`src/rtl/mod_inverse_pkg.sv`:
```
// ============================================================================
//  Module : mod_inverse_pkg
//  Brief  : Shared state encoding, default sizes and width helper for the
//           sequential modular-inverse coprocessor.
//  Rev    : 1.0
// ============================================================================
`default_nettype none

package mod_inverse_pkg;

    localparam int DEFAULT_WIDTH  = 8;
    localparam int DEFAULT_STEP_W = 5;

    typedef enum logic [1:0] {
        IDLE = 2'd0,
        LOAD = 2'd1,
        ITER = 2'd2,
        DONE = 2'd3
    } state_t;

    // Bezout coefficients satisfy |t| <= m, so one extra sign bit suffices.
    function automatic int t_width(input int width);
        return width + 1;
    endfunction

endpackage

`default_nettype wire

```
`src/rtl/mod_inverse_seq_if.sv`:
```
// ============================================================================
//  Module : mod_inverse_seq_if
//  Brief  : start/ready/valid request and result bundle for mod_inverse_seq.
//  Rev    : 1.0
// ============================================================================
`default_nettype none

interface mod_inverse_seq_if
    import mod_inverse_pkg::*;
#(
    parameter int WIDTH  = DEFAULT_WIDTH,
    parameter int STEP_W = DEFAULT_STEP_W
);

    logic              start;
    logic [WIDTH-1:0]  modulus;
    logic [WIDTH-1:0]  a;
    logic              ready;
    logic              busy;
    logic              valid;
    logic [WIDTH-1:0]  inverse;
    logic              no_inverse;
    logic [STEP_W-1:0] steps;

    modport master (
        output start, modulus, a,
        input  ready, busy, valid, inverse, no_inverse, steps
    );

    modport slave (
        input  start, modulus, a,
        output ready, busy, valid, inverse, no_inverse, steps
    );

endinterface

`default_nettype wire

```
`src/rtl/euclid_div_step.sv`:
```
// ============================================================================
//  Module : euclid_div_step
//  Brief  : One combinational extended-Euclid division step on (r0,r1,t0,t1).
//  Rev    : 1.0
// ============================================================================
`default_nettype none

module euclid_div_step
    import mod_inverse_pkg::*;
#(
    parameter int WIDTH = DEFAULT_WIDTH,
    parameter int TW    = WIDTH + 1
) (
    input  logic [WIDTH-1:0]        r0,
    input  logic [WIDTH-1:0]        r1,
    input  logic signed [TW-1:0]    t0,
    input  logic signed [TW-1:0]    t1,
    output logic [WIDTH-1:0]        r0_next,
    output logic [WIDTH-1:0]        r1_next,
    output logic signed [TW-1:0]    t0_next,
    output logic signed [TW-1:0]    t1_next
);

    logic [WIDTH-1:0]     q;
    logic signed [TW-1:0] q_s;

    // The caller never uses the result when r1 is zero; the guard keeps X out.
    assign q   = (r1 == '0) ? '0 : r0 / r1;
    assign q_s = $signed({1'b0, q});

    assign r0_next = r1;
    assign r1_next = r0 - q * r1;
    assign t0_next = t1;
    // Intermediate product may wrap; the true difference always fits in TW bits.
    assign t1_next = t0 - q_s * t1;

endmodule

`default_nettype wire

```
`src/rtl/mod_inverse_seq.sv`:
```
// ============================================================================
//  Module : mod_inverse_seq
//  Brief  : Multi-cycle a^-1 mod m via extended Euclid, one step per clock.
//  Rev    : 1.0
// ============================================================================
`default_nettype none

module mod_inverse_seq
    import mod_inverse_pkg::*;
#(
    parameter int WIDTH  = DEFAULT_WIDTH,
    parameter int STEP_W = DEFAULT_STEP_W
) (
    input  logic              clk,
    input  logic              rst,
    mod_inverse_seq_if.slave  bus
);

    localparam int TW = t_width(WIDTH);

    state_t               state, state_next;
    logic                 accept;
    logic [WIDTH-1:0]     m_q, a_q;
    logic [WIDTH-1:0]     r0, r1, r0_nx, r1_nx;
    logic signed [TW-1:0] t0, t1, t0_nx, t1_nx;
    logic signed [TW-1:0] t_norm;
    logic                 bad;
    logic                 m_small;
    logic [WIDTH-1:0]     inverse_q;
    logic                 no_inv_q;
    logic [STEP_W-1:0]    steps_q;

    euclid_div_step #(.WIDTH(WIDTH), .TW(TW)) u_step (
        .r0      (r0),
        .r1      (r1),
        .t0      (t0),
        .t1      (t1),
        .r0_next (r0_nx),
        .r1_next (r1_nx),
        .t0_next (t0_nx),
        .t1_next (t1_nx)
    );

    assign m_small = (m_q < WIDTH'(2));
    assign t_norm  = t0[TW-1] ? (t0 + $signed({1'b0, m_q})) : t0;

    always_ff @(posedge clk or posedge rst) begin
        if (rst) state <= IDLE;
        else     state <= state_next;
    end

    always_comb begin
        state_next     = state;
        accept         = 1'b0;
        bus.ready      = 1'b0;
        bus.busy       = 1'b0;
        bus.valid      = 1'b0;
        bus.inverse    = inverse_q;
        bus.no_inverse = no_inv_q;
        bus.steps      = steps_q;
        case (state)
            IDLE: begin
                bus.ready = 1'b1;
                if (bus.start) begin
                    accept     = 1'b1;
                    state_next = LOAD;
                end
            end
            LOAD: begin
                bus.busy   = 1'b1;
                state_next = ITER;
            end
            ITER: begin
                bus.busy = 1'b1;
                if (r1 == '0) state_next = DONE;
            end
            DONE: begin
                bus.valid  = 1'b1;
                state_next = IDLE;
            end
            default: state_next = IDLE;
        endcase
    end

    always_ff @(posedge clk or posedge rst) begin
        if (rst) begin
            m_q       <= '0;
            a_q       <= '0;
            r0        <= '0;
            r1        <= '0;
            t0        <= '0;
            t1        <= '0;
            bad       <= 1'b0;
            inverse_q <= '0;
            no_inv_q  <= 1'b0;
            steps_q   <= '0;
        end else begin
            case (state)
                IDLE: begin
                    if (accept) begin
                        m_q       <= bus.modulus;
                        a_q       <= bus.a;
                        bad       <= 1'b0;
                        inverse_q <= '0;
                        no_inv_q  <= 1'b0;
                        steps_q   <= '0;
                    end
                end
                LOAD: begin
                    r0 <= m_q;
                    t0 <= '0;
                    t1 <= {{(TW-1){1'b0}}, 1'b1};
                    // m<2 has no inverse and must not reach the divider.
                    if (m_small) begin
                        r1  <= '0;
                        bad <= 1'b1;
                    end else begin
                        r1  <= a_q % m_q;
                        bad <= 1'b0;
                    end
                end
                ITER: begin
                    if (r1 != '0) begin
                        r0 <= r0_nx;
                        r1 <= r1_nx;
                        t0 <= t0_nx;
                        t1 <= t1_nx;
                        if (steps_q != '1) steps_q <= steps_q + 1'b1;
                    end else if (!bad && r0 == WIDTH'(1)) begin
                        inverse_q <= t_norm[WIDTH-1:0];
                        no_inv_q  <= 1'b0;
                    end else begin
                        inverse_q <= '0;
                        no_inv_q  <= 1'b1;
                    end
                end
                default: ;
            endcase
        end
    end

endmodule

`default_nettype wire

```
`src/flat_wrapper.sv`:
```
// flat-port wrapper written by rule: the top's interface ports become plain ports
module mod_inverse_seq_flat import mod_inverse_pkg::*;
#(
    parameter int WIDTH  = DEFAULT_WIDTH,
    parameter int STEP_W = DEFAULT_STEP_W
)
  (clk, rst, bus_start, bus_modulus, bus_a, bus_ready, bus_busy, bus_valid, bus_inverse, bus_no_inverse, bus_steps);
  mod_inverse_seq_if #(.WIDTH(WIDTH), .STEP_W(STEP_W)) bus_i ();
  input  logic clk;
  input  logic rst;
  input wire logic [$bits(bus_i.start)-1:0] bus_start;
  input wire logic [$bits(bus_i.modulus)-1:0] bus_modulus;
  input wire logic [$bits(bus_i.a)-1:0] bus_a;
  output wire logic [$bits(bus_i.ready)-1:0] bus_ready;
  output wire logic [$bits(bus_i.busy)-1:0] bus_busy;
  output wire logic [$bits(bus_i.valid)-1:0] bus_valid;
  output wire logic [$bits(bus_i.inverse)-1:0] bus_inverse;
  output wire logic [$bits(bus_i.no_inverse)-1:0] bus_no_inverse;
  output wire logic [$bits(bus_i.steps)-1:0] bus_steps;
  assign bus_i.start = bus_start;
  assign bus_i.modulus = bus_modulus;
  assign bus_i.a = bus_a;
  assign bus_ready = bus_i.ready;
  assign bus_busy = bus_i.busy;
  assign bus_valid = bus_i.valid;
  assign bus_inverse = bus_i.inverse;
  assign bus_no_inverse = bus_i.no_inverse;
  assign bus_steps = bus_i.steps;
  mod_inverse_seq #(.WIDTH(WIDTH), .STEP_W(STEP_W)) u_core (.clk(clk), .rst(rst), .bus(bus_i));
endmodule
```
`config.mk`:
```
export PLATFORM = asap7
export DESIGN_NAME = mod_inverse_seq_flat
export DESIGN_NICKNAME = d
export VERILOG_FILES = /design/src/rtl/mod_inverse_pkg.sv /design/src/rtl/mod_inverse_seq_if.sv /design/src/rtl/euclid_div_step.sv /design/src/rtl/mod_inverse_seq.sv /design/src/flat_wrapper.sv
export SDC_FILE = /design/constraint.sdc
export NUM_CORES = 1
export LEC_CHECK = 0
export BUFFER_PORTS_ARGS = -buffer_cell BUFx2_ASAP7_75t_R
export CAP_MARGIN = 5
export CORE_MARGIN = 0.75
export CORE_UTILIZATION = 61
export CORNER = TC
export DETAILED_ROUTE_END_ITERATION = 7
export GPL_TIMING_DRIVEN = 0
export PLACE_DENSITY_LB_ADDON = 0.12
export SLEW_MARGIN = 20
export SYNTH_ARGS = -nofsm -noshare
export SYNTH_HDL_FRONTEND = slang
export SYNTH_SLANG_ARGS = --single-unit
```
`constraint.sdc`:
```
# times in ps, capacitances in fF
create_clock -name clk -period 3700 [get_ports clk]
set_input_delay 555 -clock clk [delete_from_list [all_inputs] [get_ports clk]]
set_output_delay 555 -clock clk [all_outputs]
set_load 0.5 [all_outputs]
```
# After elaboration in Yosys (flattened, before gate mapping)
# Cells that the tools add are included.
# totals
out_inout_bits	17
inputBits	19
reg_bits	67
word_cells	79
# classes
magnitude_cmp	1
eq_ne	11
reduce_logical	15
multipliers	2
muxes	33
n_addsub	4
n_div	2
# op_table
op	count
two-way mux 8 bit	8
one-hot mux 8 bit (2 select lines)	3
one-hot mux 9 bit (2 select lines)	2
two-way mux 9 bit	2
two-way mux 5 bit	3
one-hot mux 5 bit (2 select lines)	1
multiplier 9 x 9 -> 9 bit	1
two-way mux 1 bit	9
subtractor 9 bit	1
adder 8 bit	1
divider 8 x 8 -> 8 bit	1
equality test 8 x 1 -> 1 bit (second input constant)	1
zero test 8 bit	1
< comparator 8 x 2 -> 1 bit (second input constant)	1
modulo 8 x 8 -> 8 bit	1
multiplier 8 x 8 -> 8 bit	1
inequality test 2 x 1 -> 1 bit (second input constant)	4
one-hot mux 2 bit (4 select lines)	1
AND reduction 2 bit	4
nonzero test 8 bit	1
subtractor 8 bit	1
nonzero test 2 bit	3
adder 5 x 1 -> 5 bit (second input constant)	1
inequality test 5 bit (second input constant)	1
other kinds (11)	15

# Longest topological paths before layout
# Gate-level depths: netlist of run 1.
# depth
depth_word	6
ltp_mapped	71
mapped_depth_nobuf	62

# Hierarchy
# From an unflattened synthesis of run 1, not the netlist that was laid out.
# hier_totals
hier_cells	1401
area_unflattened_um2	171.111
# modules_own_cells
mod	cells_per_inst	area_each_um2	n_inst	seq_area_each_um2
mod_inverse_seq	697	92.496	1	25.398
euclid_div_step	704	78.615	1	0.000

# Worst setup path after synthesis of run 1
# OpenSTA, ideal clock, no wires.
# synth_timing
path_type	reg-to-reg
startpoint	reg u_core.r1[5]
endpoint	reg u_core.t1[8]
t_required_ps	3678.0
slack_ps	1494.4
setup_time_ps	22.0
synth_period_minus_slack_ps	2205.6
path_stages_with_launch	68
n_path_buf	7
arrival_time_ps	2183.6
cell_sequence	DFFASRHQNx1 > BUFx6f > AND5x2 > NAND2x1 > OA31x2 > INVx1 > FAx1 > OR2x2 > OA211x2 > OA211x2 > BUFx2 > XNOR2x2 > INVx1 > FAx1 > XNOR2x2 > OR5x1 > AOI211x1 > AOI21x1 > [... 32 more ...] > INVx1 > FAx1 > XNOR2x2 > XNOR2x2 > XNOR2x2 > XNOR2x2 > XNOR2x2 > XNOR2x2 > XNOR2x2 > XNOR2x2 > XNOR2x2 > XNOR2x2 > AND2x2 > OR3x1 > INVx1 > AND5x1 > AO21x1 > AO32x1
# synth_between
elab_chain_len	6
elab_cells_between_ends	10
cone_classes	add/sub: 1; mul: 1; div: 1; eq/ne: 1; mux: 3; reduce/logical: 3
# synth_rtl
item	line_no	rtl
start: declaration	mod_inverse_seq.sv:24	logic [WIDTH-1:0] r0, r1, r0_nx, r1_nx;
start signal: assignment	mod_inverse_seq.sv:118	r1 <= a_q % m_q;
start signal: assignment	mod_inverse_seq.sv:125	r1 <= r1_nx;
divider 8 x 8 -> 8 bit / zero test 8 bit (equally long branches)	euclid_div_step.sv:28	assign q = (r1 == '0) ? '0 : r0 / r1;
two-way mux 8 bit	euclid_div_step.sv:28	
multiplier 9 x 9 -> 9 bit	euclid_div_step.sv:35	assign t1_next = t0 - q_s * t1;
subtractor 9 bit	euclid_div_step.sv:35	
two-way mux 9 bit	mod_inverse_seq.sv:123	if (r1 != '0) begin
one-hot mux 9 bit (2 select lines)	mod_inverse_seq.sv:98	case (state)
end signal: assignment	mod_inverse_seq.sv:112	t1 <= {{(TW-1){1'b0}}, 1'b1};
end signal: assignment	mod_inverse_seq.sv:127	t1 <= t1_nx;
end: declaration	mod_inverse_seq.sv:25	logic signed [TW-1:0] t0, t1, t0_nx, t1_nx;
# Parallel ways exist; a longest one is shown, timed or not. The select of a mux whose other input is x is not followed.
# A chain may end at the register's enable or synchronous reset.

# Worst setup path after layout of run 1
# Same ends and word-level chain as after synthesis.

==> results.md, run 1 <==
Outcome:
- The flow ran to the end, and the final reports show no timing, DRC or antenna violations.

Detailed routing:
- The first-pass iteration count of the detailed router is 5.
- The M4 routed wirelength is 414 µm.
- Summed over all nets, wire length on M3 after detailed routing comes to 1844 µm.
- The number of vias after detailed routing is 12,022.
- In the routed layout, each cell is associated on average with a via count of 8.285.
- The total routed wirelength is between 3000 and 4000 µm.
- In this run, the number of DRC markers left after iteration 0 of detailed routing was approximately 380.
- The count of nets left with antenna violations once routing finished came out at 0.
- The final routed DRC violation total is 0.
- For this block, wires on M2 add up to 1168 µm.
- Routed signal wires occupy layers up through M5.
- After detailed routing, the average wire length per cell comes to 2.401 µm.

Timing:
- The highest attainable clock frequency is 417.3 MHz.
- For the pin with the worst max-slew slack, the measured transition is between 150 and 200 ps.
- The part of the cycle the worst path needs is 64.77%.
- Between clock sinks in the finished design, the worst skew comes to 5.384 ps.
- The final critical delay including setup and external delays is 2396 ps.
- The worst slew slack as a fraction of its limit is between 50% and 60%.
- Setup repair after global routing left no endpoint under its margin.
- The number of max-slew violations in the final report was 0.
- The number of setup violations in the final report is 0.
- Hold is met by approximately 56 ps.
- In the final timing run, aggregate negative setup slack is 0 ps.
- The final-report hold violation count was 0.

Clock network:
- The H-tree depth reported by CTS is 3.
- In this run, post-CTS repair resized a total of 0 instances.
- The clock latency on the worst-skew pair is 67 ps.
- The clock drives 67 sinks.
- Post-CTS timing repair inserted 0 buffers for setup.
- The clock buffer count from CTS is 9.
- The maximum count of clock buffers along a single path is 2.
- The cell sitting at the root of the clock tree is a BUFx4.
- For this design, the CTS-stage hold fixing added 0 buffers.
- The clock transition at the registers of the reported paths is around 26 ps.
- The clock tree from TritonCTS is done.

Setup path:
- The classification of the worst setup path is reg2reg.
- The number of cell instances on the worst register-to-register path is 67.
- The largest fanout on the critical path is 10.
- For this run, the slowest stage of the critical path takes 108 ps.
- The worst setup path is captured at a flop.
- Data arrives at the worst endpoint at 2446 ps.
- The standard cell with the maximum stage delay on the critical path is FAx1.
- Counting stages on the worst path, the most repeated cell is XNOR2x2.
- The data required time at the worst endpoint is 3749 ps.
- STA classifies the critical path startpoint as a flop.
- The most critical setup path has its startpoint at u_core.r1[5].
- The launching point of the worst reg2reg path is u_core.r1[5].

Final layout:
- The proportion of layout cells with a drive suffix above 1 is 37.40%.
- The net count of the finished layout is 1,415.
- The area growth from synthesis to layout is 7.156%.
- The antenna diode count is 0.
- Once layout is done, the placed cells without fillers occupy 159.8 µm².

Placed design:
- The detailed placer's ending HPWL is 2739 µm.
- The weighted congestion reported at the end of routability-driven placement is 0.5904.
- After detailed placement, the total cell area comes to approximately 160 µm².
- Input and output buffers added on the ports amount to 35.

Floorplan:
- The placeable core region is 240.2 µm².
- 36 I/O pins were placed.
- The die width is ~17 µm.
- The starting utilization of the core area is 62.10%.
- The floorplan has 57 rows.
- The die outline height is 17.14 µm.
- The die covers ~300 µm².

GRT:
- The pin count of the biggest net entering global routing is 35.
- The total overflow left after global routing is 0.
- In the global route stage, overall resource usage came out at 14.13%.
- The first global-routing pass estimated 5408 µm of wire.
- The via count of the first global-routing pass is around 11,000.

Hold path:
- The path class of the tightest hold or removal check is reg2reg.
- The worst min-delay path startpoint is u_core.bus.inverse[2].
- Counting instances, the worst hold path has a depth of 1.

Yosys:
- For this run, the number of Yosys warnings is 1.
- The biggest area contributor in the post-synthesis netlist is DFFASRHQNx1.
- The number of synthesized register bits is 67.
- Sequential cells were found to cover 17.03% of the synthesized design area.
- Yosys attributes the largest share of cell area to DFFASRHQNx1 17%, FAx1 8.8%, XNOR2x2 8.1%.
- The leading register cell type out of synthesis is DFFASRHQNx1.
- Counting distinct cell types in the post-synthesis netlist gives 45.
- In the post-synthesis netlist, the cell with the most instances is INVx1.
- The portion of synthesized cell area occupied by the leading cell type is 17.03%.
- The average cell area after synthesis is 0.1224 µm².
- Counting flops with an async set or reset pin after synthesis yields a share of 100.0%.
- In the synthesized netlist, the number of instances is 1,219.
- The combined area of all synthesized cells is 149.2 µm².
- Counting instances in the post-synthesis netlist gives the leading cell types as 130 x INVx1, 81 x AO21x1, 75 x XNOR2x2.

Flow run:
- The reported max-cap violation count is 0.
## critical path, delay by kind of cell, from the launching register on
kind            cells  cell delay (ps)
flops               1               61
buf+inv            12              296
fa+ha+maj           7              304
simple gates       17              624
compound gates     16              526
xor+xnor           15              548
## layout make-up
class / instances / area (µm²)
tie: 67 / 2.931
sequential: 67 / 25.40
buffer: 80 / 6.328
tap: 114 / 3.324
inverter: 130 / 5.715
timing repair buffer: 36 / 2.872
clock buffer: 9 / 0.9185
fill: 1382 / 80.35
multi-input combinational: 941 / 111.7
clock inverter: 7 / 0.6415
## registers in the layout (all words and copies together), names as in the netlist
| register | cells |
|---|---|
| u_core.t0 | 9 |
| u_core.state | 2 |
| u_core.r1 | 8 |
| u_core.bus.inverse | 8 |
| u_core.bus.steps | 5 |
| u_core.bad | 1 |
| u_core.a_q | 8 |
| u_core.m_q | 8 |
| u_core.t1 | 9 |
| u_core.r0 | 8 |
| u_core.bus.no_inverse | 1 |
## metal layers
layer	up-vias	GRT usage [%]
M1	4294	-
M2	6788	32.80
M3	886	30.98
M4	54	2.382
M5	0	2.115
M6	0	0
M7	-	0
## stage by stage
step	setup WS [ps]	util, %	instances
floorplan	1494	-	1285
global placement	1338	65.75	1434
detailed placement	1325	65.90	1435
CTS	1323	66.55	1451
global route	1231	66.55	1451
finish	1304	66.55	1451
## kinds of logic after synthesis
| logic type | share of synthesized area [%] |
|---|---|
| compound gates | 26.36 |
| xor+xnor | 10.43 |
| fa+ha+maj | 10.69 |
| buf+inv | 8.055 |
| flops | 17.03 |
| other cells | 0.02933 |
| simple gates | 27.40 |
## cell usage in the layout, fill, tap and decap left out, types with 20 or more instances in the layout
| master | n |
|---|---|
| XNOR2x2 | 75 |
| AND3x1 | 55 |
| OAI21x1 | 38 |
| FAx1 | 64 |
| NAND2x1 | 70 |
| DFFASRHQNx1 | 67 |
| OR3x1 | 74 |
| OA211x2 | 45 |
| AOI21x1 | 20 |
| AND2x2 | 56 |
| OA21x2 | 63 |
| OR2x2 | 45 |
| AO21x1 | 81 |
| XOR2x2 | 22 |
| TIEHIx1 | 67 |
| OR4x1 | 25 |
| NOR2x1 | 43 |
| INVx1 | 129 |
| BUFx2 | 105 |
| MAJx2 | 22 |
| AND4x1 | 21 |
## worst paths after layout
check	to	slack, ps
max reg2reg	u_core.t1[8]	1304
max in group asynchronous	u_core.a_q[7]	3099
max	u_core.t1[8]	1304
min in group asynchronous	u_core.bus.inverse[3]	509
min	u_core.bus.inverse[2]	56
min reg2reg	u_core.bus.inverse[2]	56
Power of run 1 is left out: the tool's default activity adds up to more than one toggle a clock period on the data nets, which glitch-free logic cannot reach.
==> inputs of run 2 (changes only) <==
clock period = 2210 ps   (was 3700 ps; I/O delays follow)
==> run 2 against run 1 <==
Global-route usage hardly changed. Largest cell class unchanged. Cell count is 2.0% higher. Design area is 2.0% higher. Wire length is 0.40% higher. Utilization is 1.3 points higher. Worst setup slack worse by 1200 ps. Clock skew hardly changed. Worst hold slack worse by 0.11 ps. Flip-flop and latch count stayed put. Non-clock buffer count is 29 higher.
==> results.md, run 2 (same netlist as run 1, synthesis figures left out) <==
Clock network:
- Clock tree synthesis inserted a total of 9 buffers.
- Counting along the longest clock path gives a buffer depth of 2.
- For this design, the CTS-stage hold fixing added 0 buffers.
- For the worst-skew pair, the clock arrives at the later sink with an insertion delay of 66 ps.
- The tree is rooted in a BUFx4.
- CTS saw 67 sinks.
- The clock tree from TritonCTS is done.
- The clock transition at the registers of the reported paths is 26 ps.
- The H-tree depth reported by CTS is 3.

Placed design:
- Before CTS, the worst setup slack after placement is -164.9 ps.
- Buffers placed on the I/O ports in this run total 35.
- The congestion estimate from routability-driven global placement came to 0.5904.
- Once placement finished, the instance area stood at between 150 and 200 µm².
- The detailed placer's ending HPWL is 2739 µm.

Final layout:
- The final-layout fill cell count is 1,373.
- In the layout the commonest cells are 126 x INVx1, 101 x BUFx2, 81 x AO21x1.
- The largest registers in the layout are u_core.t0 x9, u_core.t1 x9.
- Relative to the synthesized area, the layout overhead comes to 9.277%.
- The storage element area is roughly 25 µm².
- Summing all non-filler instances in the final layout gives an area of 163.0 µm².
- The antenna diode count is 0.
- The leading cell type in the layout, fill and taps excluded is INVx1.
- In the final layout, the multi-input gates occupy around 110 µm².
- Of the cells placed in the final design, the portion with a size suffix greater than 1 is 39.31%.
- For this run, the post-layout net count is 1,444.
- The utilization after layout is 67.86%.

Detailed routing:
- The number of vias after detailed routing is approximately 12,000.
- The final routed DRC violation total is 0.
- The detailed router finished its first iteration with 364 violations.
- The average vias per placed instance is 8.150.
- The antenna violation net count after detailed routing is 0.
- The total routed wirelength is 3498 µm.
- The routed wire length per instance is 2.364 µm.
- The first-pass iteration count of the detailed router is 4.

Timing:
- The final critical delay including setup and external delays is 2143 ps.
- Headroom to the max-slew limit came out at a little over half.
- The post-route clock skew is between 5 and 6 ps.
- At the pin with the least slew margin, the transition time is about 150 ps.
- Setup violations remaining at the end of the flow were counted as 0.
- The number of max-slew violations in the final report is 0.
- Final hold analysis gives a worst-case slack of roughly 56 ps.
- The final-report hold violation count is 0.
- After layout, the worst path uses 96.96% of the clock period.
- The highest attainable clock frequency is between 400 and 500 MHz.
- Setup slack on the critical path of the routed design comes to 67.29 ps.

Floorplan:
- The die footprint is 293.6 µm².
- The die outline height is between 15 and 20 µm.
- Measured along the x axis, the die boundary spans 17.14 µm.
- The floorplan has 57 rows.
- 36 I/O pins were placed.
- The starting utilization of the core area is 62.10%.
- The placeable core region is 240.2 µm².

Setup path:
- The critical path data arrival time is about 2200 ps.
- The maximum single-stage delay on the critical path is 62 ps.
- The kind of capture point of the worst setup path is a flop.
- The classification of the worst setup path is reg2reg.
- In this run the register-to-register setup slack is 67 ps.
- The dominant cell type by count on the critical path is XNOR2x2.
- The capture point of the worst reg-to-reg path is u_core.t1[8].
- The number of cell instances on the worst register-to-register path is 71.
- Of all nets on the critical path, the largest fanout is 10.
- Data on the critical path is required at its endpoint by 2259 ps.
- The standard cell with the maximum stage delay on the critical path is DFFASRHQNx1.
- The worst register-to-register path begins at u_core.r1[5].
- The worst setup path is launched from a flop.

GRT:
- The total track usage is 14.17%.
- The via count of the first global-routing pass was 10,570.
- The pin count of the biggest net entering global routing is 35.
- The final global-route overflow total is 0.
- The wire length of the first global-routing pass is 5423 µm.

Hold path:
- The path class of the tightest hold or removal check is reg2reg.
- The worst min-delay path startpoint is u_core.bus.inverse[2].
- The terminating pin of the worst hold path is u_core.bus.inverse[2].
- Along the worst hold path, the cell count comes to 1.

Outcome:
- The flow ran to the end, and the final reports show no timing, DRC or antenna violations.

Flow run:
- The tool flagged a number of max-cap violations equal to 0.
run 2: metal layers:
metal	wire (µm)	global-route usage (%)	share of wire, %	vias up
M4	415	2.474	12	64
M7	0	0	0	-
M1	-	-	-	4352
M3	1852	30.97	53	850
M2	1166	32.82	33	6794
M5	62	2.224	1.8	2
M6	0	0	0	0
run 2: how the worst max path moves through the flow:
stage                       from      endpoint  slack [ps]  cells past startpoint
CTS                 u_core.r1[5]  u_core.t1[8]           2                     70
global placement    u_core.r1[5]  u_core.t1[8]        -152                     67
finish              u_core.r1[5]  u_core.t1[8]          67                     71
floorplan           u_core.r1[5]  u_core.t1[8]           4                     67
detailed placement  u_core.r1[5]  u_core.t1[8]        -165                     67
global route        u_core.r1[5]  u_core.t1[8]          -3                     71
run 2: worst max-delay path, delay by kind of cell, from the launching register on:
kind / cells / cell delay [ps]
AOI/OAI and AO/OA: 14 / 398
xor gates and xnor gates: 15 / 528
buffers and inverters: 16 / 328
adders and majority gates: 8 / 270
and+or+nand+nor: 18 / 526
DFF: 1 / 62
run 2: area by class of cell:
cell class | count | area share (%)
tie cells | 67 | 1.798
multi-input cells | 941 | 68.70
clock buffers | 9 | 0.5636
flip-flops and latches | 67 | 15.58
inverters | 130 | 3.542
clock inverters | 7 | 0.3936
repair buffers | 65 | 3.355
well taps | 114 | 2.040
plain buffers | 80 | 4.025
run 2: per-stage QoR:
stage,TNS [ps],instances
floorplan,0,1285
global placement,-152.2,1434
detailed placement,-164.9,1435
CTS,0,1458
global route,-2.568,1480
finish,0,1480
run 2: what timing repair did:
| action | in CTS | in global routing |
|---|---|---|
| endpoints found under the setup margin | 1 | 1 |
| cloned | 0 | 0 |
| pin swaps | 5 | 18 |
| resized for setup | 5 | 15 |
| setup buffers | 7 | 22 |
Power of run 2 is left out for the same reason.
==> inputs of run 3 (changes only) <==
ABC_AREA = 1   (was not set)
CORE_MARGIN = not set   (was 0.75)
==> run 3 against run 2 <==
Flip-flop and latch count is the same. Synthesized area is 1.6% lower. Die area is 4.4% higher. Critical path type unchanged. Worst setup slack gained 240 ps.
==> results.md, run 3 <==
Timing:
- The smallest hold slack is 55.31 ps.
- The actual transition at the worst max-transition pin is 153.1 ps.
- Setup repair after global routing left no endpoint under its margin.
- After layout, the minimum clock period comes to 1901 ps.
- The highest attainable clock frequency is 526.2 MHz.
- The total negative slack is 0 ps.
- The part of the cycle the worst path needs is 86.00%.
- Measured against its own limit, the worst slew margin works out to 52.16%.
- The number of setup violations in the final report is 0.
- The post-route clock skew is around 4.3 ps.
- The final-report hold violation count was 0.
- The number of max-slew violations in the final report is 0.

Yosys:
- The leading register cell type out of synthesis is DFFASRHQNx1.
- The number of cells produced by synthesis is 1,272.
- The portion of synthesized cell area occupied by the leading cell type is approximately 17%.
- The post-synthesis cell type count is between 40 and 50.
- The cell taking the most area after synthesis is DFFASRHQNx1.
- Sequential cells were found to cover between 15 and 20% of the synthesized design area.
- The combined area of all synthesized cells is 146.7 µm².
- Synthesis inferred 67 register bits.
- By count the netlist is led by 197 x INVx1, 185 x NAND2x1, 140 x NOR2x1.
- Of all flip-flops after synthesis, the portion carrying an async set or reset was 100.0%.
- For this run, the number of Yosys warnings is 1.
- By area the synthesized netlist is led by DFFASRHQNx1 17%, NAND2x1 11%, AOI21x1 9.1%.
- The average cell area after synthesis is 0.1154 µm².
- The most frequently used cell type in the post-synthesis netlist is INVx1.

Floorplan:
- Measured along the y axis, the die boundary spans 17.51 µm.
- 36 I/O pins were placed.
- The die covers around 310 µm².
- For this configuration, the core starts out at a cell density of about 62%.
- After floorplanning, the core was sized to cover 237.7 µm².
- Row generation in the floorplan step produced 57 rows.
- In this run the horizontal extent of the chip is approximately 18 µm.

Detailed routing:
- The number of design-rule violations left by the first detailed-router iteration is just over 200.
- The routed wire length per instance is a little under 2 µm.
- Once detail routing completed, the nets flagged for antenna violations numbered 0.
- The average vias per placed instance is 7.157.
- For this block, the routed nets add up to 2943 µm of wire.
- Before antenna repair, the detailed router went through 4 iterations.
- The number of vias after detailed routing is 10,764.
- After detailed routing, the number of remaining DRC violations is 0.

GRT:
- The via count of the first global-routing pass came to between 9,000 and 10,000.
- Global routing used 12.08% of the available tracks across all layers.
- The first global-routing pass estimated slightly below 5000 µm of wire.
- The final global-route overflow total is 0.
- The pin count of the biggest net entering global routing is 35.

Final layout:
- The library cells used most frequently in the layout, excluding fill and tap cells, are 196 x INVx1, 185 x NAND2x1, 140 x NOR2x1.
- The proportion of layout cells with a drive suffix above 1 is 21.51%.
- The final-layout fill cell count is ~1,400.
- The largest registers in the layout are u_core.t0 x9, u_core.t1 x9.
- The antenna diode count is 0.
- The final instance count without filler cells is about 1,500.
- The post-synthesis to final-layout area growth is 7.322%.
- The library cell used most frequently in the layout, excluding fill and tap cells, is INVx1.
- For this run, the post-layout net count is 1,468.
- The cell area after layout is roughly 160 µm².

Outcome:
- The run finished with clean final reports.

Setup path:
- The worst setup path is captured at a flop.
- The maximum single-stage delay on the critical path is about 99 ps.
- The nature of the critical path startpoint is a flop.
- The most critical setup path has its startpoint at u_core.r1[0].
- The classification of the worst setup path is reg2reg.
- The critical path contains buffers and inverters numbering 13 combined.
- At the worst endpoint, the required time is around 2300 ps.
- The dominant cell type by count on the critical path is OAI21x1.
- The standard cell with the maximum stage delay on the critical path is FAx1.
- The critical path data arrival time is 1949 ps.
- The launching point of the worst reg2reg path is u_core.r1[0].
- The largest fanout on the critical path is 10.
- The cell class contributing the biggest share of worst-path delay is compound AO/OA/AOI/OAI gates.

Clock network:
- Clock-pin slew was measured on the worst setup and hold paths at ~24 ps.
- The buffer cell driving the clock tree root is BUFx4.
- Hold repair after CTS inserted 0 buffers.
- For the worst-skew pair, the clock arrives at the later sink with an insertion delay of around 65 ps.
- After clock tree synthesis, the setup repair step added 0 buffers.
- The clock buffer count from CTS is 9.
- The number of sinks on the clock net is 67.
- In this run the number of H-tree levels came out at 3.
- The clock passes through at most 2 buffers.
- Gates resized during post-CTS repair numbered 0.
- TritonCTS built the clock tree.

Placed design:
- The count of input and output buffers is 35.
- The cell count after placement is 1,488.
- In this run the cell area measured after placement is 155.9 µm².
- The detailed placer's ending HPWL is ~2500 µm.
- The weighted congestion reported at the end of routability-driven placement is 0.5992.

Flow run:
- The reported max-cap violation count is 0.

Hold path:
- The tightest min-delay check is of the reg2reg type.
- In this run the most critical hold path is launched from u_core.t1[7].
==> run 3: changes by cell type after synthesis, moves of 44 or more <==
cell	previous run	this run
NAND2x1	70	185
NOR2x1	43	140
AOI21x1	20	114
INVx1	130	197
OR3x1	74	13
XNOR2x2	75	22
OAI21x1	38	82
==> run 3: layer usage <==
layer  track usage [%]  share of wire (%)  wire length [µm]
M7                   0                  0                 0
M6                   0                  0                 0
M5               1.607                1.4                41
M4               1.552                8.9               263
M3               27.31                 55              1608
M2               27.74                 35              1030
==> run 3: final timing paths <==
| check | endpoint | slack, ps | cells past startpoint |
|---|---|---|---|
| worst max-delay path | u_core.t1[8] | 309 | 63 |
| worst min-delay path | u_core.t1[7] | 55 | 1 |
| worst max register to register | u_core.t1[8] | 309 | 63 |
| worst min register to register | u_core.t1[7] | 55 | 1 |
| max in group asynchronous | u_core.bus.steps[4] | 1838 | 3 |
| min in group asynchronous | u_core.bus.inverse[3] | 287 | 2 |
==> run 3: kinds of logic after synthesis <==
group,synth area share [%]
AND/OR/NAND/NOR,30.12
other,0.02981
flip-flops,17.31
adder cells (fa/ha/maj),9.170
AO/OA/AOI/OAI,24.67
buffers and inverters,9.290
XOR/XNOR,9.409
==> run 3: area by class of cell <==
type	instances	area [µm²]	share of cell area [%]
Multi-Input combinational cell	949	107.7	68.37
Sequential cell	67	25.40	16.13
Inverter	201	8.938	5.675
Buffer	54	4.724	2.999
Tap cell	114	3.324	2.111
Tie cell	67	2.931	1.861
Timing Repair Buffer	36	2.872	1.824
Clock buffer	11	1.196	0.7591
Clock inverter	5	0.4374	0.2777
==> run 3: through the flow <==
step / util [%] / worst slack [ps]
6_report: 66.26 / 309.5
5_1_grt: 66.26 / 240.7
4_1_cts: 66.26 / 321.1
3_5_place_dp: 65.57 / 329.4
3_3_place_gp: 65.43 / 336.1
2_1_floorplan: - / 490.1
Power of run 3 is left out for the same reason.
